--- config.mk ---
export PLATFORM = ihp-sg13g2
export DESIGN_NAME = mem_arbiter_flat
export DESIGN_NICKNAME = d
export VERILOG_FILES = /design/src/rtl/mem_arbiter_pkg.sv /design/src/rtl/mem_arbiter_if.sv /design/src/rtl/mem_arbiter.sv /design/src/flat_wrapper.sv
export SDC_FILE = /design/constraint.sdc
export NUM_CORES = 1
export LEC_CHECK = 0
export ABC_AREA = 0
export BUFFER_PORTS_ARGS = -buffer_cell sg13g2_buf_4
export CAP_MARGIN = 15
export CORE_UTILIZATION = 38
export CTS_CLUSTER_DIAMETER = 40
export DETAILED_ROUTE_END_ITERATION = 8
export GPL_TIMING_DRIVEN = 0
export PLACE_DENSITY = 0.88
export SYNTH_ARGS = -nofsm -noshare
export SYNTH_HDL_FRONTEND = slang
export SYNTH_SLANG_ARGS = --single-unit
--- constraint.sdc ---
create_clock -name clk -period 2.2 [get_ports clk]
set_input_delay 0.44 -clock clk [delete_from_list [all_inputs] [get_ports clk]]
set_output_delay 0.44 -clock clk [all_outputs]
set_load 0.02 [all_outputs]
--- src/rtl/mem_arbiter_pkg.sv ---
// Shared types and constants for the CPU fetch/data RAM arbiter.
package mem_arb_pkg;

  // Width of the fetch starvation counter.
  localparam int STARVE_W = 4;

  // Records which port owns the RAM read data returning next cycle.
  typedef enum logic [1:0] {
    RESP_NONE = 2'd0,
    RESP_INST = 2'd1,
    RESP_DATA = 2'd2
  } resp_src_e;

  // Starvation counter update: count up to lim while fetch loses, otherwise clear.
  function automatic logic [STARVE_W-1:0] starve_next(
    input logic [STARVE_W-1:0] cnt,
    input logic [STARVE_W-1:0] lim,
    input logic                lost
  );
    if (!lost)     return '0;
    if (cnt >= lim) return lim;
    return cnt + STARVE_W'(1);
  endfunction

endpackage

--- src/rtl/mem_arbiter_if.sv ---
// CPU-side (fetch + data) and RAM-side signals of the arbiter.
// slave: the arbiter's view. master: the CPU/RAM environment's view.
interface mem_arbiter_if #(
  parameter int ADDR_W = 22
);
  // fetch port
  logic              i_req;
  logic [31:0]       i_addr;
  logic              i_gnt;
  logic              i_rvalid;
  logic [31:0]       i_rdata;
  // data port
  logic              d_req;
  logic [3:0]        d_we;
  logic [31:0]       d_addr;
  logic [31:0]       d_wdata;
  logic              d_gnt;
  logic              d_rvalid;
  logic [31:0]       d_rdata;
  // RAM port
  logic [ADDR_W-1:0] m_addr;
  logic [3:0]        m_wen;
  logic [31:0]       m_wdata;
  logic [31:0]       m_rdata;

  modport slave (
    input  i_req, i_addr, d_req, d_we, d_addr, d_wdata, m_rdata,
    output i_gnt, i_rvalid, i_rdata, d_gnt, d_rvalid, d_rdata,
           m_addr, m_wen, m_wdata
  );

  modport master (
    output i_req, i_addr, d_req, d_we, d_addr, d_wdata, m_rdata,
    input  i_gnt, i_rvalid, i_rdata, d_gnt, d_rvalid, d_rdata,
           m_addr, m_wen, m_wdata
  );
endinterface

--- src/rtl/mem_arbiter.sv ---
// Shares one single-port synchronous-read RAM between the CPU fetch and data
// ports. Data has fixed priority; a saturating loss counter forces a fetch
// grant once fetch has lost STARVE_LIMIT times in a row. Read data is steered
// back to whichever port was granted in the previous cycle.
module mem_arbiter
  import mem_arb_pkg::*;
#(
  parameter int ADDR_W       = 22,
  parameter int STARVE_LIMIT = 4
) (
  input  logic         clk,
  input  logic         rst,
  mem_arbiter_if.slave bus
);

  localparam logic [STARVE_W-1:0] LIMIT = STARVE_W'(STARVE_LIMIT);

  logic [STARVE_W-1:0] starve_cnt;
  logic [STARVE_W-1:0] starve_cnt_d;
  resp_src_e           resp_src;
  resp_src_e           resp_src_d;
  logic [ADDR_W-1:0]   addr_q;
  logic [ADDR_W-1:0]   addr_d;
  logic [3:0]          wen_d;
  logic                i_gnt;
  logic                d_gnt;
  logic                fetch_starved;

  // Address bits outside the word index are deliberately dropped (wrap).
  logic unused_addr_bits;
  assign unused_addr_bits = ^{bus.i_addr[31:ADDR_W+2], bus.i_addr[1:0],
                              bus.d_addr[31:ADDR_W+2], bus.d_addr[1:0]};

  // Grant decision: data wins unless fetch has been starved to the limit.
  // Grants are gated by reset so nothing reaches the RAM while rst is high.
  always_comb begin
    i_gnt         = 1'b0;
    d_gnt         = 1'b0;
    fetch_starved = (starve_cnt == LIMIT);
    if (!rst) begin
      if (bus.d_req && !(bus.i_req && fetch_starved)) d_gnt = 1'b1;
      else if (bus.i_req)                             i_gnt = 1'b1;
    end
  end

  // RAM command mux and next-state for the response owner and loss counter.
  always_comb begin
    addr_d       = addr_q;
    wen_d        = 4'b0000;
    resp_src_d   = RESP_NONE;
    starve_cnt_d = starve_next(starve_cnt, LIMIT, bus.i_req && d_gnt);
    if (d_gnt) begin
      addr_d = bus.d_addr[ADDR_W+1:2];
      wen_d  = bus.d_we;
      if (bus.d_we == 4'b0000) resp_src_d = RESP_DATA;
    end else if (i_gnt) begin
      addr_d     = bus.i_addr[ADDR_W+1:2];
      resp_src_d = RESP_INST;
    end
  end

  // State: loss counter, owner of next-cycle read data, last RAM address.
  // Reset drops any in-flight response; requesters re-issue.
  always_ff @(posedge clk or posedge rst) begin
    if (rst) begin
      starve_cnt <= '0;
      resp_src   <= RESP_NONE;
      addr_q     <= '0;
    end else begin
      starve_cnt <= starve_cnt_d;
      resp_src   <= resp_src_d;
      addr_q     <= addr_d;
    end
  end

  assign bus.i_gnt    = i_gnt;
  assign bus.d_gnt    = d_gnt;
  assign bus.m_addr   = addr_d;
  assign bus.m_wen    = wen_d;
  assign bus.m_wdata  = bus.d_wdata;
  assign bus.i_rvalid = (resp_src == RESP_INST);
  assign bus.d_rvalid = (resp_src == RESP_DATA);
  assign bus.i_rdata  = bus.m_rdata;
  assign bus.d_rdata  = bus.m_rdata;

endmodule

--- src/flat_wrapper.sv ---
// flat-port wrapper written by rule: the top's interface ports become plain ports
module mem_arbiter_flat import mem_arb_pkg::*;
#(
  parameter int ADDR_W       = 22,
  parameter int STARVE_LIMIT = 4
)
  (clk, rst, bus_i_req, bus_i_addr, bus_d_req, bus_d_we, bus_d_addr, bus_d_wdata, bus_m_rdata, bus_i_gnt, bus_i_rvalid, bus_i_rdata, bus_d_gnt, bus_d_rvalid, bus_d_rdata, bus_m_addr, bus_m_wen, bus_m_wdata);
  mem_arbiter_if #(.ADDR_W(ADDR_W)) bus_i ();
  input  logic clk;
  input  logic rst;
  input wire logic [$bits(bus_i.i_req)-1:0] bus_i_req;
  input wire logic [$bits(bus_i.i_addr)-1:0] bus_i_addr;
  input wire logic [$bits(bus_i.d_req)-1:0] bus_d_req;
  input wire logic [$bits(bus_i.d_we)-1:0] bus_d_we;
  input wire logic [$bits(bus_i.d_addr)-1:0] bus_d_addr;
  input wire logic [$bits(bus_i.d_wdata)-1:0] bus_d_wdata;
  input wire logic [$bits(bus_i.m_rdata)-1:0] bus_m_rdata;
  output wire logic [$bits(bus_i.i_gnt)-1:0] bus_i_gnt;
  output wire logic [$bits(bus_i.i_rvalid)-1:0] bus_i_rvalid;
  output wire logic [$bits(bus_i.i_rdata)-1:0] bus_i_rdata;
  output wire logic [$bits(bus_i.d_gnt)-1:0] bus_d_gnt;
  output wire logic [$bits(bus_i.d_rvalid)-1:0] bus_d_rvalid;
  output wire logic [$bits(bus_i.d_rdata)-1:0] bus_d_rdata;
  output wire logic [$bits(bus_i.m_addr)-1:0] bus_m_addr;
  output wire logic [$bits(bus_i.m_wen)-1:0] bus_m_wen;
  output wire logic [$bits(bus_i.m_wdata)-1:0] bus_m_wdata;
  assign bus_i.i_req = bus_i_req;
  assign bus_i.i_addr = bus_i_addr;
  assign bus_i.d_req = bus_d_req;
  assign bus_i.d_we = bus_d_we;
  assign bus_i.d_addr = bus_d_addr;
  assign bus_i.d_wdata = bus_d_wdata;
  assign bus_i.m_rdata = bus_m_rdata;
  assign bus_i_gnt = bus_i.i_gnt;
  assign bus_i_rvalid = bus_i.i_rvalid;
  assign bus_i_rdata = bus_i.i_rdata;
  assign bus_d_gnt = bus_i.d_gnt;
  assign bus_d_rvalid = bus_i.d_rvalid;
  assign bus_d_rdata = bus_i.d_rdata;
  assign bus_m_addr = bus_i.m_addr;
  assign bus_m_wen = bus_i.m_wen;
  assign bus_m_wdata = bus_i.m_wdata;
  mem_arbiter #(.ADDR_W(ADDR_W), .STARVE_LIMIT(STARVE_LIMIT)) u_core (.clk(clk), .rst(rst), .bus(bus_i));
endmodule
==> out/metrics.csv, run 1 <==
metric,value,unit
status,completed,
Worst EP required,1.76,ns
reg2reg start,u_core.starve_cnt[0]$_DFF_PP0_,
Lkg Pwr,210,nW
maximum clock rate,0.490,GHz
Die W,129,um
Core Area,8490,um^2
Critical Path AT,1.60,ns
first-pass GRT wire length,17.2,mm
highest metal used,Metal4,
Final Wtd Congestion,0.612,
Residual DRC,0,
Peak VDD IR,0.00248,V
Clock Sinks,27,
Cell variety after synth,21,
antenna violations before repair,0,
largest net degree at the start of global routing,9,
Final Hold Viols,0,
Die H,129,um
routed wire length,12.2,mm
First-pass DRT Iterations,4,
CTS max path bufs,2,
vias per std cell,4.55,
synth top area cells,"dfrbpq_1 (39%), buf_1 (21%), mux2_1 (12%)",
Avg WL per Cell,27.7,um
Post-CTS Resized,0,
"commonest cells after routing, fill and taps aside","buf_4 (185), buf_1 (109), dfrbpq_1 (27), inv_1 (26)",
share of layout cells above drive strength 1,44.1,%
max-cap violations,0,
Port Buffers,177,
"Clk Latency, worst-skew pair",0.19,ns
TNS Setup,0,ns
"commonest non-fill, non-tap cell in the layout",buf_4,
reg2reg end,u_core.addr_q[18]$_DFF_PP0_,
Synth area leader,dfrbpq_1,
final design utilization,72.0,%
# Taps,0,
Worst Setup EP,bus_m_addr[9],
H-tree lvl count,2,
sequential share of the synthesized area,39.2,%
fin crit period,2.04,ns
starting density of the core,39.7,%
crit path launch type,input pin,
row count,24,
number of synthesis warnings,1,
Seq cells post-synth,27,
unrepaired setup endpoints after global routing,no,
Iter 0 DRT Violations,114,
I/O Pins,262,
Metal2 wire length,7.07,mm
worst-margin pin slew,0.242,ns
"Max FO, Critical Path",8,
pins over their fanout limit,0,
FF-to-FF setup slack,1.01,ns
Worst slew margin,90.3,%
final setup fails,0,
syn nets,382,
Area Growth Syn to Fin,81.2,%
vias,2009,
Synth top area share,39.2,%
Worst setup EP type,output pin,
final net count,579,
critical setup path kind,in -> out,
CTS Hold Bufs,0,
WL Metal4,210,um
CTS tree,done,
Final Skew,0.00731,ns
Worst R2R Path Depth,6,
diode count,0,
grt total ovfl,0,
TritonCTS Buffers,5,
post-DP HPWL,11.3,mm
Post-Syn Area,3370,um^2
Hold WC Path Type,reg -> reg,
antenna-violating nets left,0,
period utilization,92.7,%
WL Metal3,4.95,mm
CP startpoint,rst,
GRT Util Overall,9.66,%
pins over their slew limit,0,
"Avg Cell Area, Syn",13.7,um^2
cell count after synthesis,246,
die outline area,16700,um^2
Filler Cell Count,419,
clk slew on worst S/H paths,0.04,ns
Power Dens Cells,228,nW/um^2
vias in the first global route,2139,
# Post-CTS Setup Buffers,0,
root buf cell,buf_4,
power by group:
part | total [mW] | switching (mW) | internal, mW
Sequential | 0.718 | 0.00847 | 0.709
Clock | 0.186 | 0.100 | 0.0855
Combinational | 0.490 | 0.220 | 0.270
layout make-up:
| type | count | area (um^2) | area share, % |
|---|---|---|---|
| plain buffers | 106 | 905 | 14.8 |
| repair buffers | 190 | 2660 | 43.5 |
| clock inverters | 1 | 5.44 | 0.0890 |
| clock buffers | 5 | 72.6 | 1.19 |
| multi-input cells | 88 | 1010 | 16.5 |
| flip-flops and latches | 27 | 1320 | 21.6 |
| inverters | 25 | 136 | 2.22 |
metrics by stage:
step	hold WS [ns]	area, um^2	instances	power, mW	setup slack, ns
floorplan	0.276	3370	246	0.957	0.781
global placement	0.300	5940	423	1.20	0.556
detailed placement	0.306	6040	436	1.22	0.153
CTS	0.322	6120	442	1.40	0.131
global route	0.342	6120	442	1.45	0.0326
finish	0.323	6120	442	1.39	0.160
kinds of logic after synthesis:
kind of cell / share of synthesized area, %
simple gates: 9.68
xor+xnor: 0.430
buf+inv: 30.9
mux: 11.8
flops: 39.2
compound gates: 7.99
synthesized netlist by cell type:
cell and instances:
mux2_1 22, buf_1 96, nand3_1 1, a22oi_1 22, dfrbpq_1 27, buf_8 7
nand2_1 2, inv_1 25, a21o_1 1, nor2b_1 3, nor2_1 22, nor2_2 2
o21ai_1 1, xnor2_1 1, a21oi_1 1, buf_4 3, and2_1 5, nand2b_1 1
nand2_2 1, nor4_1 1, nor3_1 2
metal layers:
layer | global-route usage (%) | vias up
Metal1 | - | 1104
Metal2 | 26.7 | 880
Metal4 | 0 | 0
Metal5 | 0 | -
Metal3 | 13.5 | 25
critical path, cell delays in order:
cell      delay, ns
buf_4          0.07
nand2b_1       0.07
buf_4          0.09
buf_1          0.19
buf_4          0.16
buf_1          0.18
nor2_1         0.07
a22oi_1        0.09
mux2_1         0.14
buf_4          0.11
worst min path at each step:
stage | start | end | cells past startpoint
after floorplan | u_core.starve_cnt[2]$_DFF_PP0_ | u_core.starve_cnt[1]$_DFF_PP0_ | 1
after global placement | u_core.starve_cnt[2]$_DFF_PP0_ | u_core.starve_cnt[1]$_DFF_PP0_ | 1
after detailed placement | u_core.starve_cnt[2]$_DFF_PP0_ | u_core.starve_cnt[0]$_DFF_PP0_ | 1
after CTS | u_core.starve_cnt[2]$_DFF_PP0_ | u_core.starve_cnt[0]$_DFF_PP0_ | 1
after global routing | u_core.starve_cnt[2]$_DFF_PP0_ | u_core.starve_cnt[0]$_DFF_PP0_ | 1
final | u_core.starve_cnt[2]$_DFF_PP0_ | u_core.starve_cnt[0]$_DFF_PP0_ | 1
registers in the layout (all words and copies together) (netlist names):
signal and count:
u_core.addr_q 22, u_core.resp_src 2, u_core.starve_cnt 3
No activity file was read; power rests on OpenSTA's default activity.
==> inputs of run 2 (changes only) <==
--- a/config.mk
+++ b/config.mk
@@ -8,6 +8,7 @@
 export ABC_AREA = 0
 export BUFFER_PORTS_ARGS = -buffer_cell sg13g2_buf_4
 export CAP_MARGIN = 15
+export CORE_ASPECT_RATIO = 0.6
 export CORE_UTILIZATION = 38
 export CTS_CLUSTER_DIAMETER = 40
 export DETAILED_ROUTE_END_ITERATION = 8
==> run 2 against run 1 <==
Net effect: register-to-register slack got worse by 0.09 ns; non-clock buffer count stayed put; maximum frequency is 2.3% lower; via count down 0.20%; worst setup slack got worse by 0.049 ns; first-iteration DRC count is 52% lower; global-route usage fell by 0.086 points; cell area stayed put; die area up 1.3%; sequential share of layout area stayed put; routed wire length grew 4.2%; clock-buffer cell count did not move; critical path type unchanged; largest cell class unchanged.
==> out/metrics.csv, run 2 (synthesized netlist as in run 1, its figures left out) <==
metric,value,unit
Lkg Pwr,198,nW
Metal2 GRT Util,25.7,%
crit path launch type,input pin,
vias per std cell,4.54,
routed wire length,12.7,mm
pins over their fanout limit,0,
Die H,108,um
post-route design area,6120,um^2
Metal4 usage,0,%
Worst EP required,1.76,ns
"commonest cells after routing, fill and taps aside","buf_4 (185), buf_1 (109), dfrbpq_1 (27), inv_1 (26)",
Final Wtd Congestion,0.627,
Area Growth Syn to Fin,81.2,%
Die W,157,um
starting density of the core,41.0,%
worst-margin pin slew,0.258,ns
largest net degree at the start of global routing,9,
Core Area,8230,um^2
Metal3 usage,14.2,%
register area,1320,um^2
final design utilization,74.3,%
final net count,579,
first-pass GRT wire length,17.4,mm
row count,18,
final setup fails,0,
Final Skew,0.00303,ns
pins over their slew limit,0,
grt total ovfl,0,
vias,2005,
clk slew on worst S/H paths,0.05,ns
Peak VDD IR,0.00393,V
Post-CTS Resized,0,
critical setup path kind,in -> out,
First-pass DRT Iterations,4,
Largest regs,"u_core.addr_q (22), u_core.starve_cnt (3), u_core.resp_src (2)",
diode count,0,
H-tree lvl count,2,
"Max FO, Critical Path",8,
share of layout cells above drive strength 1,44.1,%
Port Buffers,177,
grt peak-use layer,Metal2,
Worst setup EP type,output pin,
fin crit period,2.09,ns
Avg WL per Cell,28.8,um
maximum clock rate,0.479,GHz
TritonCTS Buffers,5,
Final Hold Slack,0.333,ns
CTS max path bufs,2,
antenna violations before repair,0,
CTS Hold Bufs,0,
Tot Pwr,1.40,mW
"Clk Latency, worst-skew pair",0.19,ns
Iter 0 DRT Violations,55,
# Post-CTS Setup Buffers,0,
die outline area,16900,um^2
Power Dens Cells,229,nW/um^2
GRT Util Overall,9.57,%
antenna-violating nets left,0,
TNS Setup,0,ns
placed cell area,6040,um^2
post-DP HPWL,11.9,mm
"commonest non-fill, non-tap cell in the layout",buf_4,
Final Hold Viols,0,
Clock Sinks,27,
Residual DRC,0,
FF-to-FF setup slack,0.92,ns
period utilization,94.9,%
I/O Pins,262,
max reg flops,22,
# Taps,0,
Worst slew margin,89.7,%
max-cap violations,0,
Filler Cell Count,382,
largest reg by FF count,u_core.addr_q,
Hold WC Path Type,reg -> reg,
vias in the first global route,2146,
unrepaired setup endpoints after global routing,no,
Critical Path AT,1.65,ns
status,completed,
CTS tree,done,
root buf cell,buf_4,
Multi-input gate area,1010,um^2
==> run 2: per-stage QoR <==
stage	cells	setup WS [ns]
floorplan	246	0.781
global placement	423	0.559
detailed placement	436	0.103
CTS	442	0.0978
global route	442	0.00241
finish	442	0.112
==> run 2: where the power goes <==
part           switching [mW]  internal, mW
logic                   0.222         0.270
registers             0.00821         0.709
clock network           0.105        0.0856
total                   0.336          1.06
==> run 2: worst paths after layout <==
check                                                     from                        endpoint  cells past startpoint
min in group asynchronous                                  rst     u_core.addr_q[19]$_DFF_PP0_                      3
max in group asynchronous                                  rst     u_core.addr_q[21]$_DFF_PP0_                      4
worst max-delay path                                       rst                  bus_m_addr[10]                     10
worst max register to register  u_core.starve_cnt[0]$_DFF_PP0_      u_core.addr_q[2]$_DFF_PP0_                      6
worst min register to register  u_core.starve_cnt[2]$_DFF_PP0_  u_core.starve_cnt[1]$_DFF_PP0_                      1
worst min-delay path            u_core.starve_cnt[2]$_DFF_PP0_  u_core.starve_cnt[1]$_DFF_PP0_                      1
==> run 2: routing by layer <==
metal	vias up	wire [um]
Metal1	1105	-
Metal2	892	7780
Metal3	8	4920
Metal4	0	39
Metal5	-	0
==> run 2: critical path, stage by stage <==
cell and delay, ns:
buf_4 0.07, nand2b_1 0.08, buf_4 0.09, buf_1 0.21
buf_4 0.17, buf_1 0.17, nor2_1 0.07, a22oi_1 0.10
mux2_1 0.14, buf_4 0.11
==> run 2: cell type report <==
class,count,area share [%]
Buffer,106,14.8
Clock buffer,5,1.19
Clock inverter,1,0.0890
Inverter,25,2.22
Multi-Input combinational cell,88,16.5
Sequential cell,27,21.6
Timing Repair Buffer,190,43.5
